### src/rtl/seq_reorder_pkg.sv
// Packet field layout and slot storage type for the sequence reorder buffer.
// Offsets describe the default network configuration; packet_size() covers the others.
package seq_reorder_pkg;
    localparam int NETWORK_SIZE_DEF  = 256;
    localparam int PAYLOAD_WIDTH_DEF = 22;
    localparam int SEQ_WIDTH_DEF     = 4;
    localparam int TYPE_WIDTH_DEF    = 2;
    localparam int NODE_WIDTH_DEF    = $clog2(NETWORK_SIZE_DEF);

    // Packet is {type, dest, source, seq, payload}, payload at the LSBs.
    localparam int SEQ_START    = PAYLOAD_WIDTH_DEF;
    localparam int SOURCE_START = SEQ_START + SEQ_WIDTH_DEF;
    localparam int DEST_START   = SOURCE_START + NODE_WIDTH_DEF;
    localparam int TYPE_START   = DEST_START + NODE_WIDTH_DEF;
    localparam int PACKET_SIZE  = TYPE_START + TYPE_WIDTH_DEF;

    typedef struct packed {
        logic                   vld;
        logic [PACKET_SIZE-1:0] pkt;
    } slot_t;

    function automatic int packet_size(input int network_size, input int payload_width,
                                       input int seq_width, input int type_width);
        return type_width + 2 * $clog2(network_size) + seq_width + payload_width;
    endfunction
endpackage

### src/rtl/seq_slot_select.sv
// Lowest-index priority encoder: reports whether any request bit is set and
// the index of the lowest one.
module seq_slot_select #(
    parameter  int N     = 32,
    localparam int IDX_W = (N > 1) ? $clog2(N) : 1
) (
    input  logic [N-1:0]     req,
    output logic             found,
    output logic [IDX_W-1:0] idx
);
    always_comb begin
        found = |req;
        idx   = '0;
        for (int i = N - 1; i >= 0; i--) begin
            if (req[i]) idx = IDX_W'(i);
        end
    end
endmodule

### src/rtl/seq_reorder_buffer.sv
// Reorders NI spike packets into sequence-number order for the MUL stage.
// SEQ_REORDER_STALE_DROP_EN: discard packets behind cur_seq instead of storing them.
module seq_reorder_buffer
    import seq_reorder_pkg::*;
#(
    parameter  int NETWORK_SIZE  = NETWORK_SIZE_DEF,
    parameter  int PAYLOAD_WIDTH = PAYLOAD_WIDTH_DEF,
    parameter  int SEQ_WIDTH     = SEQ_WIDTH_DEF,
    parameter  int TYPE_WIDTH    = TYPE_WIDTH_DEF,
    parameter  int DEPTH         = 32,
    parameter  int CNT_WIDTH     = 8,
    localparam int PKT_W = packet_size(NETWORK_SIZE, PAYLOAD_WIDTH, SEQ_WIDTH, TYPE_WIDTH),
    localparam int OCC_W = $clog2(DEPTH + 1)
) (
    input  logic                 clk,
    input  logic                 rst_n,
    input  logic                 in_valid,
    input  logic [PKT_W-1:0]     in_packet,
    output logic                 in_ready,
    output logic                 out_valid,
    output logic [PKT_W-1:0]     out_packet,
    input  logic                 out_ready,
    input  logic [CNT_WIDTH-1:0] cfg_expected,
    output logic [SEQ_WIDTH-1:0] cur_seq,
    output logic [OCC_W-1:0]     occupancy,
    output logic                 drop_stale
);
    localparam int IDX_W  = $clog2(DEPTH);
    localparam int SEQ_LO = PAYLOAD_WIDTH;

    logic [DEPTH-1:0]     slot_vld;
    logic [PKT_W-1:0]     slot_pkt [DEPTH];
    logic [DEPTH-1:0]     match;
    logic                 hit, free_found;
    logic [IDX_W-1:0]     hit_idx, free_idx;
    logic [SEQ_WIDTH-1:0] in_seq;
    logic                 in_match, bypass_sel, bypass_taken, stale;
    logic                 wr_en, rel, rel_buf, advance;
    logic [CNT_WIDTH-1:0] release_cnt, cnt_target;
    logic [CNT_WIDTH:0]   cnt_inc;

    for (genvar g = 0; g < DEPTH; g++) begin : g_match
        assign match[g] = slot_vld[g] && (slot_pkt[g][SEQ_LO +: SEQ_WIDTH] == cur_seq);
    end

    seq_slot_select #(.N(DEPTH)) u_match_sel (.req(match),     .found(hit),        .idx(hit_idx));
    seq_slot_select #(.N(DEPTH)) u_free_sel  (.req(~slot_vld), .found(free_found), .idx(free_idx));

    assign in_seq = in_packet[SEQ_LO +: SEQ_WIDTH];

`ifdef SEQ_REORDER_STALE_DROP_EN
    logic [SEQ_WIDTH-1:0] seq_dist;
    // Modular distance ahead of cur_seq; the upper half of the ring counts as behind.
    assign seq_dist = in_seq - cur_seq;
    assign stale    = in_valid & seq_dist[SEQ_WIDTH-1];

    always_ff @(posedge clk or negedge rst_n) begin
        if (!rst_n) drop_stale <= 1'b0;
        else        drop_stale <= stale;
    end
`else
    assign stale      = 1'b0;
    assign drop_stale = 1'b0;
`endif

    // Buffered matches win over a matching input so older copies drain first.
    assign in_match     = in_valid && (in_seq == cur_seq);
    assign bypass_sel   = in_match & ~hit;
    assign out_valid    = hit | bypass_sel;
    assign out_packet   = hit ? slot_pkt[hit_idx] : in_packet;
    assign bypass_taken = bypass_sel & out_ready;
    assign in_ready     = bypass_taken | free_found | stale;

    assign wr_en      = in_valid & free_found & ~bypass_taken & ~stale;
    assign rel        = out_valid & out_ready;
    assign rel_buf    = hit & out_ready;
    assign cnt_target = (cfg_expected == '0) ? CNT_WIDTH'(1) : cfg_expected;
    assign cnt_inc    = {1'b0, release_cnt} + (CNT_WIDTH + 1)'(1);
    assign advance    = rel && (cnt_inc >= {1'b0, cnt_target});

    always_ff @(posedge clk or negedge rst_n) begin
        if (!rst_n) begin
            slot_vld    <= '0;
            cur_seq     <= '0;
            release_cnt <= '0;
            occupancy   <= '0;
        end else begin
            // Write and release never target the same slot: one is free, the other valid.
            if (wr_en)   slot_vld[free_idx] <= 1'b1;
            if (rel_buf) slot_vld[hit_idx]  <= 1'b0;
            if (advance) begin
                cur_seq     <= cur_seq + SEQ_WIDTH'(1);
                release_cnt <= '0;
            end else if (rel) begin
                release_cnt <= cnt_inc[CNT_WIDTH-1:0];
            end
            occupancy <= occupancy + OCC_W'(wr_en) - OCC_W'(rel_buf);
        end
    end

    always_ff @(posedge clk) begin
        if (wr_en) slot_pkt[free_idx] <= in_packet;
    end
endmodule
### config.mk
export PLATFORM = ihp-sg13g2
export DESIGN_NAME = seq_reorder_buffer
export DESIGN_NICKNAME = d
export VERILOG_FILES = /design/src/rtl/seq_reorder_pkg.sv /design/src/rtl/seq_slot_select.sv /design/src/rtl/seq_reorder_buffer.sv
export SDC_FILE = /design/constraint.sdc
export NUM_CORES = 2
export LEC_CHECK = 0
export ABC_AREA = 1
export BUFFER_PORTS_ARGS = -buffer_cell sg13g2_buf_2
export CAP_MARGIN = 10
export CORE_ASPECT_RATIO = 0.7
export CORE_MARGIN = 22
export CORE_UTILIZATION = 60
export CTS_CLUSTER_DIAMETER = 200
export DETAILED_ROUTE_END_ITERATION = 16
export GPL_TIMING_DRIVEN = 0
export PLACE_DENSITY = 0.84
export SYNTH_ARGS = -nofsm -noshare
export SYNTH_HDL_FRONTEND = slang
export SYNTH_SLANG_ARGS = --single-unit
### constraint.sdc
create_clock -name clk -period 6.4 [get_ports clk]
set_input_delay 0 -clock clk [delete_from_list [all_inputs] [get_ports clk]]
set_output_delay 0 -clock clk [all_outputs]
set_load 0.02 [all_outputs]
After elaboration in Yosys (flattened, before gate mapping)

Memories as Yosys holds them, arrays and structs flattened.
Index checks and enable logic that the tools add are counted.

Muxes and demuxes: 76
Reduce and logical (&&, ||, !) cells: 40
Divide/modulo/power cells: 0
Eq/ne operators: 33
Order comparisons: 5
Shift operators: 0
Bitwise operators: 14
Multipliers: 0
Add/subtract/negate cells: 4

Operators with widths:

| kind                                                                                | count |
|---|---|
| 5-bit two-way mux                                                                   | 64 |
| 4-bit == test                                                                       | 33 |
| 32-bit two-way mux                                                                  | 2 |
| 32-bit NOT                                                                          | 2 |
| 32-bit OR reduction                                                                 | 2 |
| 44-bit two-way mux                                                                  | 1 |
| 1-bit logical AND                                                                   | 36 |
| 32-bit bitwise AND                                                                  | 1 |
| 32-bit bitwise OR                                                                   | 1 |
| 8-bit two-way mux                                                                   | 3 |
| 5-bit by 6-bit less-than comparator with 1-bit output, second input constant        | 2 |
| 1-bit demux with 5-bit select                                                       | 2 |
| 5-bit by 1-bit greater-or-equal comparator with 1-bit output, second input constant | 2 |
| 8-bit by 1-bit adder with 9-bit output, second input constant                       | 1 |
| 9-bit by 8-bit greater-or-equal comparator with 1-bit output                        | 1 |
| 8-bit zero test                                                                     | 1 |
| 6-bit by 1-bit adder with 6-bit output                                              | 1 |
| 1-bit bitwise AND                                                                   | 6 |
| 6-bit by 1-bit subtractor with 6-bit output                                         | 1 |
| 4-bit by 1-bit adder with 4-bit output, second input constant                       | 1 |
| 1-bit two-way mux                                                                   | 4 |
| 1-bit NOT                                                                           | 2 |
| 1-bit bitwise OR                                                                    | 2 |
| 2-bit nonzero test                                                                  | 1 |

ROM bits: 0
Memories kept: 1
Word-level logic and storage cells: 177
Bits in latches: 0
Output and inout port bits: 57
Input port bits: 56
Bits in registers: 50
Memory bits (writable): 1408

Memory list:

| memory   | depth | bits a word | rd ports | clocked after Yosys merged registers in | wr ports | RTL line                 | source |
|---|---|---|---|---|---|---|---|
| slot_pkt | 32    | 44          | 33       | 0                                       | 1        | seq_reorder_buffer.sv:32 | `logic [PKT_W-1:0] slot_pkt [DEPTH];` |

Depth between registers and ports, before layout

An unclocked memory read counts as a cell.

Word-level depth: 42
Mapped depth: 50
Gate-level depth less buffers: 46

Modules after synthesis

From an unflattened synthesis, not the netlist that was laid out.

Cell total of the unflattened synthesis: 7127
Area, all modules: 125526.2 sq um

By module, submodules not included:

| module             | sequential area each (sq um) | cells an instance | instances | area an instance (sq um) |
|---|---|---|---|---|
| seq_reorder_buffer | 71425.7                      | 6921              | 1         | 123657.4 |
| seq_slot_select    | 0.0                          | 103               | 2         | 934.4 |

Worst setup path after synthesis

OpenSTA, ideal clock, no wires.

Kind: flip-flop to output port
Start point: reg cur_seq[0]
End point: out out_packet[39]
Stages on the path, launching flop included: 47
Data arrival time: 2.753 ns
Slack: 3.647 ns
Cells stage by stage: dfrbpq_1 -> buf_16 -> buf_16 -> xor2_1 -> nor2_2 -> nand3b_1 -> nand2_2 -> nand2_2 -> nand2_2 -> nand2_2 -> nand2_2 -> nand2_2 -> nand2_2 -> nand2_2 -> nand2_2 -> nand2_2 -> nand2_2 -> nand2_2 -> (+11 left out) -> nand2_2 -> nand2_2 -> nand2_2 -> nand2_2 -> nand2_2 -> nand2_2 -> buf_8 -> nand2_2 -> nor2_2 -> buf_8 -> buf_16 -> buf_16 -> buf_16 -> nand2_2 -> nand3_1 -> nor2b_1 -> nor2_1 -> a21oi_1

Cells in the longest elaborated chain, start to end: 36
Elaborated cells between the ends (all ways): 99

RTL lines:

| element                          | RTL line                 | source |
|---|---|---|
| from (decl)                      | seq_reorder_buffer.sv:24 | `output logic [SEQ_WIDTH-1:0] cur_seq,` |
| from (signal assigned)           | seq_reorder_buffer.sv:92 | `cur_seq <= cur_seq + SEQ_WIDTH'(1);` |
| 4-bit == test                    | seq_reorder_buffer.sv:43 | `assign match[g] = slot_vld[g] && (slot_pkt[g][SEQ_LO +: SEQ_WIDTH] == cur_seq);` |
| 1-bit logical AND                | seq_reorder_buffer.sv:43 |  |
| 5-bit two-way mux (32 in series) | seq_slot_select.sv:15    | `if (req[i]) idx = IDX_W'(i);` |
| memory read 32 x 44 bit          | --                       |  |
| 44-bit two-way mux *             | seq_reorder_buffer.sv:70 | `assign out_packet = hit ? slot_pkt[hit_idx] : in_packet;` |
| to (decl)                        | seq_reorder_buffer.sv:21 | `output logic [PKT_W-1:0] out_packet,` |

Every way passes the cells marked *; elsewhere a longest branch is shown, timed or not.

Final worst setup path

Start point: reg cur_seq[3]
End point: out out_packet[42]

The elaborated chain is that of the path after synthesis.

==> metrics.md <==
| Metric | Value |
|---|---|
| Crit-path slowest cell | `buf_1` |
| CP top delay family | `buffers and inverters` |
| Synth unique cells | `36` |
| Port Buffer Count | `109` |
| Startpoint types | `flip-flop` |
| Post-synth top cells | `nand2_1 (2037), o21ai_1 (1467), dfrbpq_1 (1458)` |
| Ys flop type | `dfrbpq_1` |
| Vias/cell | `7.37` |
| Worst-path maximum fanout | `20` |
| Simple logic cell fraction of the synthesized area | `21.7%` |
| Slowest stage delay, CP | `0.46 ns` |
| Non-filler cells, final | `10.6k` |
| Hold Violations, Final | `0` |
| Largest cells by area after synthesis | `dfrbpq_1 (54%), nand2_1 (11%), o21ai_1 (10%)` |
| Sequential cell area | `0.0714 mm²` |
| Max-fanout violation count | `10` |
| Drt first pass iters | `7` |
| Yosys warns | `1` |
| Peak supply drop | `0.00735 V` |
| Clock-pin slew on the worst setup and hold paths | `0.03 ns` |
| Final worst slack | `-0.0221 ns` |
| Crit. path cell count | `28` |
| First-pass GRT wire length | `743000 µm` |
| Num CTS Buffers | `232` |
| Core Area | `0.218 mm²` |
| Largest net degree at the start of global routing | `17` |
| Final nets | `10.6k` |
| Chip Width | `605 µm` |
| Yosys top cell area share | `54.0%` |
| Placed Cells | `10.3k` |
| DRC errors left | `0` |
| Final ANT Viol Nets | `0` |
| Period utilisation layout | `100%` |
| Final setup fails | `2` |
| Post-synthesis cell area | `0.132 mm²` |
| GR Overflow Total | `0` |
| Die Y-Extent | `437 µm` |
| Yosys reg bits | `1458` |
| PwrDens | `132 mW/mm²` |
| Status | `complete, but fails checks` |
| Gr usage total | `27.3%` |
| CP Data Arrival Time | `6.42 ns` |
| CTS tree | `built` |
| Post-route minimum period | `6.42 ns` |
| WP data required | `6.40 ns` |
| Sink Count | `1458` |
| Multi-input gate area | `0.0490 mm²` |
| Most common cell in the netlist | `nand2_1` |
| Vias in the first global route | `68.1k` |
| DR iter-0 viols | `12.8k` |
| Sequential element share of the synthesized area | `54.0%` |
| Share of cells above drive strength 1 | `10.7%` |
| Post-CTS Setup Bufs | `0` |
| Xor/xnor share of the synthesized area | `0.559%` |
| Clk_skew | `0.0312 ns` |
| Compound-Gate Fraction of Synth Area | `14.8%` |
| Hpwl dp | `458000 µm` |
| Row cnt | `103` |
| LEAKAGE | `4.75 µW` |
| Clock tree buffer depth | `4` |
| Worst Setup Path Type | `flip-flop to output pin` |
| Worst reg2reg path depth | `25` |
| Worst skew pair latency | `0.46 ns` |
| CTS H-tree lvls | `5` |
| DP Worst Slack | `-0.0913 ns` |
| I/O Pins | `113` |
| Avg Inst Size Synth | `16.3 µm²` |
| Setup crit end kind | `output pin` |
| Slew HR | `60.3%` |
| Slew of the pin with the lowest slew margin | `0.996 ns` |
| Initial Utilization | `60.6%` |
| Largest family of logic cells by synthesized area | `simple AND/OR/NAND/NOR gates` |
| Fill count | `9315` |
| Hold Path Depth | `5` |
| Max-capacitance violation count | `0` |
| Mux contribution to synthesized area | `0%` |
| F_max | `156 MHz` |
| Vias | `78.4k` |
| WL/cell | `54.9 µm` |
| P&R area growth vs syn | `21.4%` |
| RD Place Congestion | `0.646` |
| Initial antenna violation count | `4` |
| Die area | `0.264 mm²` |
| RSZ-0062 raised after global routing | `no` |
| Cell taking the most area after synthesis | `dfrbpq_1` |
| Cell mode on critical path | `buf_1` |
| Failing checks | `max-fanout violations, negative setup slack` |
| Buf/Inv on CP | `18` |
| Hold Path Class | `primary input to flip-flop` |
| CTS Root Cell | `buf_16` |
| WL final | `584000 µm` |
| Cells after Synth | `8108` |
| Final count of pins violating max slew | `0` |
| Tap cells | `0` |
cells by family (layout without fill, tap and decap cells):
group,count (synthesis),after routing
compound gates,2091,2091
simple gates,3557,3557
flops,1458,1458
other cells,2,1458
xor+xnor,51,51
buf+inv,949,2024
timing repair:
item | in CTS | in global routing
hold endpoints to repair | 259 | 0
hold buffers | 50 | 0
gates resized for setup | 31 | 25
setup endpoints to repair | 40 | 40
area by class of cell:
type,count,share of cell area [%]
timing repair buffer,833,4.24
sequential,1458,44.5
antenna,49,0.166
tie,1409,6.37
buffer,760,6.72
multi-input combinational,5699,30.5
inverter,189,0.668
clock buffer,242,6.83
metal layers:
metal | vias to the layer above | wire, µm | GRT usage (%) | share of wire (%)
Metal1 | 31600 | - | - | -
Metal4 | 2233 | 111000 | 12.1 | 19
Metal2 | 35300 | 170000 | 46.5 | 29
Metal3 | 9163 | 249000 | 44.5 | 43
Metal5 | - | 53500 | 6.84 | 9.2
metrics by stage:
stage	utilization (%)	hold slack (ns)	setup TNS [ns]	power, µW	area [µm²]
5_1_grt	73.4	0.0561	0	21400	160000
3_3_place_gp	65.7	0.226	0	12700	144000
6_report	73.5	0.131	-0.0417	21200	161000
4_1_cts	73.4	0.0407	0	21000	160000
2_1_floorplan	-	0.0970	0	12600	143000
3_5_place_dp	67.9	0.230	-0.249	12800	148000
path summary, 6_finish.rpt:
path,start,endpoint,slack (ns)
setup / recovery,cur_seq[3],out_packet[42],-0.02
hold / removal,cfg_expected[6],cur_seq[0],0.13
setup reg to reg,cur_seq[3],slot_vld[23],0.90
hold reg to reg,occupancy[5],occupancy[5],0.27
max in group asynchronous,rst_n,slot_vld[23],4.98
min in group asynchronous,rst_n,slot_vld[3],0.36
worst register-to-register path, delay by kind of cell (launching register included):
kind,cells,stage delay [ns]
flip-flops,1,0.20
AO/OA/AOI/OAI,1,0.13
AND/OR/NAND/NOR,6,0.67
buffers and inverters,17,4.20
XOR/XNOR,1,0.13
state kept, by name, indices dropped and copies added, names as in the netlist:
signal	cells
slot_pkt	1408
slot_vld	32
release_cnt	8
occupancy	6
cur_seq	4
placed cells by master (no fill, tap or decap), types with 3 or more instances in the layout:
master / Yosys / routed
nor3_2: 34 / 34
inv_1: 183 / 183
xnor2_1: 33 / 33
buf_8: 83 / 83
buf_1: 209 / 831
a21oi_1: 392 / 392
xor2_1: 18 / 18
buf_4: 259 / 263
a22oi_1: 190 / 190
nor2b_2: 27 / 27
nand4_1: 54 / 54
o21ai_1: 1467 / 1467
nor2_2: 53 / 53
buf_16: 46 / 288
nor4_1: 12 / 12
nand2b_1: 20 / 20
inv_8: 3 / 3
and3_1: 5 / 5
nor2_1: 296 / 296
a221oi_1: 16 / 16
nand3_1: 385 / 385
nand2_1: 2037 / 2037
nor2b_1: 513 / 513
buf_2: 163 / 320
and2_1: 28 / 28
antennanp: 0 / 49
nor3_1: 50 / 50
tiehi: 1 / 1408
nor4_2: 4 / 4
inv_2: 3 / 3
dlygate4sd3_1: 0 / 50
nand2_2: 36 / 36
a21oi_2: 24 / 24
dfrbpq_1: 1458 / 1458
where the power goes:
group	switching (µW)	internal, µW
clock network	3000	5500
registers	2.16	12300
logic	330	87.5
Note: power is estimated with default switching activity, not from simulation.
